--- config.mk ---
export PLATFORM = asap7
export DESIGN_NAME = shift_arbiter
export DESIGN_NICKNAME = d
export VERILOG_FILES = /design/src/rtl/shift_arbiter.sv
export SDC_FILE = /design/constraint.sdc
export NUM_CORES = 1
export LEC_CHECK = 0
export BUFFER_PORTS_ARGS = -buffer_cell BUFx4_ASAP7_75t_R
export CAP_MARGIN = 40
export CORE_ASPECT_RATIO = 1.25
export CORE_MARGIN = 1.2
export CORE_UTILIZATION = 50
export CORNER = BC
export DETAILED_ROUTE_END_ITERATION = 16
export GPL_ROUTABILITY_DRIVEN = 0
export HOLD_SLACK_MARGIN = 5.0
export PLACE_DENSITY = 0.73
export SYNTH_ARGS = -nofsm -noshare
export SYNTH_HDL_FRONTEND = slang
export SYNTH_SLANG_ARGS = --single-unit
--- constraint.sdc ---
# times in ps, capacitances in fF
create_clock -name i_clk -period 335 [get_ports i_clk]
set_input_delay 67 -clock i_clk [delete_from_list [all_inputs] [get_ports i_clk]]
set_output_delay 67 -clock i_clk [all_outputs]
set_load 0.5 [all_outputs]
--- src/rtl/shift_arbiter.sv ---
// shift_arbiter
//   Shares one 32-bit logarithmic left shifter between two requesters and
//   performs SLL / SRL / SRA. Right shifts reuse the left shifter by bit
//   reversing the operand and the result; SRA ORs in a sign-fill mask.
//   Each requester owns one slot flag (at most one transaction in flight per
//   requester) and one registered response with back-pressure.
// Ports
//   i_clk, i_rst_n                       clock, async active-low reset
//   i_reqK_valid / o_reqK_ready          request handshake, K = 0,1
//   i_reqK_data[31:0], i_reqK_shamt[4:0], i_reqK_op[1:0]
//                                        operand, amount, op (00 SLL, 01 SRL,
//                                        10 SRA, 11 treated as SLL)
//   o_rspK_valid / i_rspK_ready          response handshake
//   o_rspK_data[31:0]                    result
//   o_busy                               either slot occupied
// Parameter
//   RR_EN  1 = round robin, 0 = req0 always has priority

module shifter_left (
  input  logic [31:0] i_data,
  input  logic [4:0]  i_shamt,
  output logic [31:0] o_data
);
  logic [31:0] w_st0, w_st1, w_st2, w_st3;

  assign w_st0  = i_shamt[0] ? {i_data[30:0], 1'b0}  : i_data;
  assign w_st1  = i_shamt[1] ? {w_st0[29:0], 2'b0}   : w_st0;
  assign w_st2  = i_shamt[2] ? {w_st1[27:0], 4'b0}   : w_st1;
  assign w_st3  = i_shamt[3] ? {w_st2[23:0], 8'b0}   : w_st2;
  assign o_data = i_shamt[4] ? {w_st3[15:0], 16'b0}  : w_st3;
endmodule

module shift_arbiter #(
  parameter bit RR_EN = 1'b1
) (
  input  logic        i_clk,
  input  logic        i_rst_n,
  input  logic        i_req0_valid,
  output logic        o_req0_ready,
  input  logic [31:0] i_req0_data,
  input  logic [4:0]  i_req0_shamt,
  input  logic [1:0]  i_req0_op,
  output logic        o_rsp0_valid,
  input  logic        i_rsp0_ready,
  output logic [31:0] o_rsp0_data,
  input  logic        i_req1_valid,
  output logic        o_req1_ready,
  input  logic [31:0] i_req1_data,
  input  logic [4:0]  i_req1_shamt,
  input  logic [1:0]  i_req1_op,
  output logic        o_rsp1_valid,
  input  logic        i_rsp1_ready,
  output logic [31:0] o_rsp1_data,
  output logic        o_busy
);
  logic        r_busy0, r_busy1;
  logic        r_last_grant;
  logic        r_s1_valid, r_s1_id;
  logic [1:0]  r_s1_op;
  logic [31:0] r_s1_data;
  logic [4:0]  r_s1_shamt;
  logic        r_rsp0_valid, r_rsp1_valid;
  logic [31:0] r_rsp0_data, r_rsp1_data;

  logic        w_elig0, w_elig1, w_prio0;
  logic        w_hs0, w_hs1, w_rsp_hs0, w_rsp_hs1;
  logic        w_right, w_sra;
  logic [31:0] w_shift_in, w_shift_out, w_shift_adj, w_fill_mask, w_result;

  function automatic logic [31:0] bitrev(input logic [31:0] v);
    for (int i = 0; i < 32; i++) bitrev[i] = v[31-i];
  endfunction

  // Arbitration: ready never looks at the requester's own valid.
  // r_last_grant = 1 means req1 won last, so req0 holds priority.
  assign w_elig0 = i_req0_valid & ~r_busy0;
  assign w_elig1 = i_req1_valid & ~r_busy1;
  assign w_prio0 = RR_EN ? r_last_grant : 1'b1;

  assign o_req0_ready = i_rst_n & ~r_busy0 & (~w_elig1 | w_prio0);
  assign o_req1_ready = i_rst_n & ~r_busy1 & (~w_elig0 | ~w_prio0);

  assign w_hs0     = i_req0_valid & o_req0_ready;
  assign w_hs1     = i_req1_valid & o_req1_ready;
  assign w_rsp_hs0 = r_rsp0_valid & i_rsp0_ready;
  assign w_rsp_hs1 = r_rsp1_valid & i_rsp1_ready;

  // Compute from S1
  assign w_right    = (r_s1_op == 2'b01) | (r_s1_op == 2'b10);
  assign w_sra      = (r_s1_op == 2'b10);
  assign w_shift_in = w_right ? bitrev(r_s1_data) : r_s1_data;

  shifter_left u_shifter (
    .i_data  (w_shift_in),
    .i_shamt (r_s1_shamt),
    .o_data  (w_shift_out)
  );

  assign w_shift_adj = w_right ? bitrev(w_shift_out) : w_shift_out;

  // Top shamt bits are sign-filled; empty when shamt is 0.
  always_comb begin
    w_fill_mask = '0;
    for (int i = 0; i < 32; i++) begin
      if ((r_s1_shamt != 5'd0) && (6'(i) >= (6'd32 - {1'b0, r_s1_shamt})))
        w_fill_mask[i] = 1'b1;
    end
  end

  assign w_result = w_shift_adj | ((w_sra & r_s1_data[31]) ? w_fill_mask : 32'h0);

  always_ff @(posedge i_clk or negedge i_rst_n) begin
    if (!i_rst_n) begin
      r_busy0      <= 1'b0;
      r_busy1      <= 1'b0;
      r_last_grant <= 1'b1;
      r_s1_valid   <= 1'b0;
      r_s1_id      <= 1'b0;
      r_s1_op      <= 2'b00;
      r_s1_data    <= 32'h0;
      r_s1_shamt   <= 5'd0;
      r_rsp0_valid <= 1'b0;
      r_rsp0_data  <= 32'h0;
      r_rsp1_valid <= 1'b0;
      r_rsp1_data  <= 32'h0;
    end else begin
      // Slot flags: set and clear can never coincide for the same requester.
      if (w_hs0)          r_busy0 <= 1'b1;
      else if (w_rsp_hs0) r_busy0 <= 1'b0;
      if (w_hs1)          r_busy1 <= 1'b1;
      else if (w_rsp_hs1) r_busy1 <= 1'b0;

      if (w_hs0)      r_last_grant <= 1'b0;
      else if (w_hs1) r_last_grant <= 1'b1;

      // S1 needs no stall: the response slot is already reserved by busy.
      if (w_hs0) begin
        r_s1_valid <= 1'b1;
        r_s1_id    <= 1'b0;
        r_s1_op    <= i_req0_op;
        r_s1_data  <= i_req0_data;
        r_s1_shamt <= i_req0_shamt;
      end else if (w_hs1) begin
        r_s1_valid <= 1'b1;
        r_s1_id    <= 1'b1;
        r_s1_op    <= i_req1_op;
        r_s1_data  <= i_req1_data;
        r_s1_shamt <= i_req1_shamt;
      end else begin
        r_s1_valid <= 1'b0;
      end

      if (r_s1_valid && !r_s1_id) begin
        r_rsp0_valid <= 1'b1;
        r_rsp0_data  <= w_result;
      end else if (w_rsp_hs0) begin
        r_rsp0_valid <= 1'b0;
        r_rsp0_data  <= 32'h0;
      end

      if (r_s1_valid && r_s1_id) begin
        r_rsp1_valid <= 1'b1;
        r_rsp1_data  <= w_result;
      end else if (w_rsp_hs1) begin
        r_rsp1_valid <= 1'b0;
        r_rsp1_data  <= 32'h0;
      end
    end
  end

  assign o_rsp0_valid = r_rsp0_valid;
  assign o_rsp0_data  = r_rsp0_data;
  assign o_rsp1_valid = r_rsp1_valid;
  assign o_rsp1_data  = r_rsp1_data;
  assign o_busy       = r_busy0 | r_busy1;
endmodule
==> impl_metrics.env, run 1 <==
export IMPL_worstPathArrival_ps=373
export IMPL_startpoint_type="register"
export IMPL_r2r_start="r_s1_shamt[0]"
export IMPL_cts_tree="built"
export IMPL_synthFlopType="DFFASRHQNx1"
export IMPL_async_reset_ff_share_pct=100.0
export IMPL_synth_top_area_share_pct=30.81
export IMPL_die_h_um=20.79
export IMPL_min_period_over_period_pct=96.21
export IMPL_grt_pass1_wl_mm=5.557
export IMPL_grt_max_degree=56
export IMPL_postCtsSetupBuffers=0
export IMPL_via_per_inst=8.058
export IMPL_dr_wl_m4_um=451
export IMPL_place_hpwl_mm=2.915
export IMPL_drtPass1Iterations=4
export IMPL_cts_buffers_inserted=9
export IMPL_ctsResizeCount=0
export IMPL_core_um2=264.7
export IMPL_yosysTopAreaCell="DFFASRHQNx1"
export IMPL_drtIter0Drc=462
export IMPL_antennaDiodeCount=0
export IMPL_rr_endpoint="o_rsp1_data[0]"
export IMPL_gr_usage_all_layers_pct=12.14
export IMPL_ant_nets=0
export IMPL_hold_viol_final=0
export IMPL_crit_path_top_delay_cell="NOR2x1"
export IMPL_critPathTopFamily="simple AND/OR/NAND/NOR gates"
export IMPL_drv_cap=0
export IMPL_ioPinCount=153
export IMPL_row_count=67
export IMPL_die_area_um2=355.9
export IMPL_drive_gt1_share_pct=33.03
export IMPL_wl_m2_mm=1.147
export IMPL_nets=1415
export IMPL_slew_headroom_pct=63.08
export IMPL_wl_per_cell_um=2.508
export IMPL_place_ws_ps=28.87
export IMPL_worstRegToRegCells=8
export IMPL_max_slew_worst_pin_slew_ps=118.1
export IMPL_dp_cells=1453
export IMPL_skew_ps=4.527
export IMPL_grt_ovfl_total=0
export IMPL_outcome="completed"
export IMPL_min_path_type="in2async"
export IMPL_critPathRequiredTime_ps=386
export IMPL_fin_crit_ps=322.3
export IMPL_clock_fmax_ghz=3.103
export IMPL_synth_cell_type_count=39
export IMPL_crit_buf_inv=1
export IMPL_fillerInstances=1561
export IMPL_seq_area_frac_synth_pct=30.81
export IMPL_synth_area_leaders="DFFASRHQNx1, NAND2x1, OA211x2, AO32x1, INVx1"
export IMPL_critPathKind="reg2reg"
export IMPL_rsz0062_at_grt="false"
export IMPL_slew_viol_final=0
export IMPL_setup_slack_ps=12.69
export IMPL_cp_end_kind="register"
export IMPL_syn_area_um2=135.3
export IMPL_area_growth_pct=16.60
export IMPL_syn_area_per_cell_um2=0.1208
export IMPL_slowest_delay_ps=53
export IMPL_h_tree_depth=3
export IMPL_initial_core_util_pct=51.13
export IMPL_die_width_um=17.12
export IMPL_critical_path_cell_chain="BUFx6f, NOR2x1, AND2x2, AO222x2, OA31x2, OR4x1, AO21x1, AO32x1"
export IMPL_ys_ff_latch=110
export IMPL_drc=0
export IMPL_rrSetupSlack_ps=13
export IMPL_hold_buffers=0
export IMPL_grt_pass1_vias=10460
export IMPL_vias=11840
export IMPL_synthCells=1120
export IMPL_wl_m3_mm=1.847
export IMPL_clk_pin_slew_ps=23
export IMPL_cts_sinks=110
export IMPL_mostFrequentLayoutCells="INVx1, BUFx4, DFFASRHQNx1, TIEHIx1, NAND2x1"
export IMPL_setup_total_negative_slack_ps=0
export IMPL_finalSetupViolations=0
export IMPL_stdcell_count=1469
export IMPL_synth_warnings=1
export IMPL_port_buffers=152
export IMPL_cts_root_buf="BUFx4"
export IMPL_critPathMaxFanout=46
export IMPL_clockBufferDepth=2
export IMPL_clkLatencyLatePin_ps=53
export IMPL_final_common_cell="INVx1"
export IMPL_wl_mm=3.684
==> Yosys cell counts (12+ instances only) <==
| library cell | count |
|---|---|
| AO221x1 | 21 |
| OR4x1 | 15 |
| NOR2x1 | 26 |
| DFFASRHQNx1 | 110 |
| OR2x2 | 18 |
| OR3x1 | 71 |
| AND3x1 | 70 |
| AO21x1 | 35 |
| INVx1 | 162 |
| AND5x1 | 12 |
| BUFx2 | 86 |
| OA21x2 | 66 |
| AOI22x1 | 15 |
| OAI22x1 | 28 |
| NAND2x1 | 105 |
| AO32x1 | 62 |
| AND2x2 | 65 |
| AND4x1 | 17 |
| OA211x2 | 63 |
==> flip-flops by register name (all words and copies together) (netlist names) <==
signal        flops
r_s1_valid        1
r_busy0           1
o_rsp0_data      32
r_last_grant      1
o_rsp1_valid      1
r_s1_id           1
o_rsp1_data      32
r_s1_shamt        5
r_s1_op           2
r_busy1           1
o_rsp0_valid      1
r_s1_data        32
==> layer usage <==
| metal | global-route usage (%) | share of wire, % |
|---|---|---|
| M5 | 5.390 | 6.4 |
| M3 | 25.44 | 50 |
| M7 | 0 | 0 |
| M6 | 0 | 0.054 |
| M4 | 2.951 | 12 |
| M2 | 25.37 | 31 |
==> worst max-delay path by stage <==
stage	startpoint	to	depth (start not counted)
final	r_s1_shamt[0]	o_rsp1_data[0]	8
after CTS	r_s1_op[0]	o_rsp0_data[16]	9
after detailed placement	r_s1_op[0]	o_rsp0_data[16]	9
after global placement	r_s1_op[0]	o_rsp0_data[19]	9
after floorplan	r_s1_op[0]	o_rsp1_data[19]	10
after global routing	r_s1_op[0]	o_rsp0_data[16]	9
==> cells by family (layout without fill, tap and decap cells) <==
kind of cell              after synthesis  count (layout)  synth area share (%)
and+or+nand+nor                       405             405                 27.01
other                                   1             110               0.03232
DFF                                   110             110                 30.81
AOI/OAI and AO/OA                     342             342                 31.01
xor gates and xnor gates                2               2                0.2585
buffers and inverters                 260             366                 10.88
==> area by class of cell <==
class / count / area, um^2 / area share (%)
Clock buffer: 11 / 1.268 / 0.8038
Clock inverter: 4 / 0.5686 / 0.3603
Inverter: 162 / 7.086 / 4.490
Multi-Input combinational cell: 749 / 78.91 / 50.00
Sequential cell: 110 / 41.70 / 26.42
Tap cell: 134 / 3.907 / 2.476
Tie cell: 110 / 4.811 / 3.049
Timing Repair Buffer: 189 / 19.57 / 12.40
==> metrics by stage <==
| step | hold WS, ps | instance area, um^2 | utilization, % |
|---|---|---|---|
| after floorplan | 36.99 | 140.1 | - |
| after global placement | 37.90 | 155.7 | 58.80 |
| after detailed placement | 38.53 | 155.7 | 58.80 |
| after CTS | 13.09 | 157.5 | 59.49 |
| after global routing | 10.85 | 157.8 | 59.61 |
| final | 13.36 | 157.8 | 59.61 |
Power of run 1 is not shown: default switching activity piles up to over one toggle a cycle in this logic, so the estimate is an artifact.
==> run 2: changes to the inputs <==
clock period = 340 ps   (was 335 ps; I/O delays follow)
==> run 2 against run 1 <==
  * Die area unchanged
  * Worst setup slack worse by 1.3 ps
  * First-iteration DRC count shrank 16%
  * Critical path type unchanged
==> impl_metrics.env, run 2 (same netlist as run 1, synthesis figures left out) <==
export IMPL_outcome="completed"
export IMPL_min_period_over_period_pct=96.65
export IMPL_die_h_um=20.79
export IMPL_gr_usage_all_layers_pct=12.02
export IMPL_place_hpwl_mm=2.847
export IMPL_drtIter0Drc=387
export IMPL_ant_nets=0
export IMPL_slew_viol_final=0
export IMPL_mostFrequentLayoutCells="INVx1, BUFx4, DFFASRHQNx1, TIEHIx1, NAND2x1"
export IMPL_cts_root_buf="BUFx4"
export IMPL_worstPathArrival_ps=378
export IMPL_critPathKind="reg2reg"
export IMPL_grt_pass1_wl_mm=5.530
export IMPL_clkLatencyLatePin_ps=55
export IMPL_hold_viol_final=0
export IMPL_critPathRequiredTime_ps=389
export IMPL_final_common_cell="INVx1"
export IMPL_core_um2=264.7
export IMPL_clock_fmax_ghz=3.043
export IMPL_fin_crit_ps=328.6
export IMPL_slowest_delay_ps=60
export IMPL_antennaDiodeCount=0
export IMPL_rsz0062_at_grt="false"
export IMPL_startpoint_type="register"
export IMPL_crit_path_top_delay_cell="DFFASRHQNx1"
export IMPL_drtPass1Iterations=4
export IMPL_ioPinCount=153
export IMPL_h_tree_depth=3
export IMPL_vias=11780
export IMPL_max_slew_worst_pin_slew_ps=174.4
export IMPL_die_area_um2=355.9
export IMPL_cp_end_kind="register"
export IMPL_postCtsSetupBuffers=0
export IMPL_grt_pass1_vias=10250
export IMPL_via_per_inst=8.014
export IMPL_min_path_type="in2async"
export IMPL_drc=0
export IMPL_die_width_um=17.12
export IMPL_clk_pin_slew_ps=25
export IMPL_slew_headroom_pct=45.49
export IMPL_wl_m3_mm=1.810
export IMPL_cts_tree="built"
export IMPL_critPathMaxFanout=28
export IMPL_wl_m2_mm=1.208
export IMPL_finalSetupViolations=0
export IMPL_initial_core_util_pct=51.13
export IMPL_nets=1415
export IMPL_port_buffers=152
export IMPL_hold_buffers=0
export IMPL_clockBufferDepth=2
export IMPL_ctsResizeCount=0
export IMPL_cts_sinks=110
export IMPL_cts_buffers_inserted=9
export IMPL_setup_total_negative_slack_ps=0
export IMPL_dr_wl_m4_um=394
export IMPL_skew_ps=6.323
export IMPL_drive_gt1_share_pct=33.08
export IMPL_wl_per_cell_um=2.473
export IMPL_grt_max_degree=70
export IMPL_drv_cap=0
export IMPL_grt_ovfl_total=0
export IMPL_fillerInstances=1501
export IMPL_wl_mm=3.635
export IMPL_row_count=67
export IMPL_critical_path_cell_chain="XOR2x2, BUFx6f, BUFx3, OR3x1, AND4x1, OR2x2, AO32x1, OR4x1, OR3x1, AO32x1"
export IMPL_area_growth_pct=16.89
run 2: changes by cell type in the layout (fill, tap and decap cells not counted):
| cell | previous run | this run |
|---|---|---|
| CKINVDCx6p67 | 0 | 2 |
| INVx5 | 1 | 0 |
| BUFx16f | 1 | 0 |
| BUFx6f | 10 | 11 |
| BUFx12 | 0 | 1 |
| BUFx8 | 2 | 0 |
| INVx4 | 0 | 1 |
run 2: path summary, 6_finish.rpt:
path | startpoint | end | slack [ps] | cells after the start
max in group asynchronous | i_rst_n | r_s1_data[3] | 236 | 2
setup reg to reg | r_s1_op[0] | o_rsp1_data[5] | 11 | 10
min in group i_clk | i_rsp1_ready | o_rsp1_valid | 24 | 2
hold / removal | i_rst_n | r_busy0 | 18 | 1
setup / recovery | r_s1_op[0] | o_rsp1_data[5] | 11 | 10
hold reg to reg | o_rsp1_valid | o_rsp1_valid | 39 | 1
run 2: area by class of cell:
cell class	count	area, um^2	area share, %
clock buffer	10	1.152	0.7280
clock inverter	6	1.254	0.7926
inverter	162	7.086	4.479
multi-input combinational	749	78.91	49.88
sequential	110	41.70	26.36
tap	134	3.907	2.470
tie	110	4.811	3.041
timing repair buffer	189	19.39	12.26
run 2: per-stage QoR:
stage               utilization, %  instances  hold slack (ps)  worst slack, ps  instance area, um^2
floorplan                        -       1229            36.99            43.18                140.1
global placement             58.85       1454            37.92            31.77                155.8
detailed placement           58.85       1454            38.21            26.59                155.8
CTS                          59.76       1470            18.00            21.87                158.2
global route                 59.76       1470            15.38            11.65                158.2
finish                       59.76       1470            18.04            11.40                158.2
run 2: critical path: cells and delay by family (launching register included):
kind	cells	cell delay [ps]
AND/OR/NAND/NOR	5	117
flip-flops	1	60
buffers and inverters	2	49
AO/OA/AOI/OAI	2	45
XOR/XNOR	1	43
run 2: per-layer routing:
metal / up-vias / share of wire, % / track usage, %
M1: 4347 / - / -
M2: 6280 / 33 / 25.93
M3: 985 / 50 / 24.83
M4: 168 / 11 / 2.800
M5: 0 / 6.1 / 5.019
M6: 0 / 0 / 0
M7: - / 0 / 0
Power of run 2 is left out for the same reason.
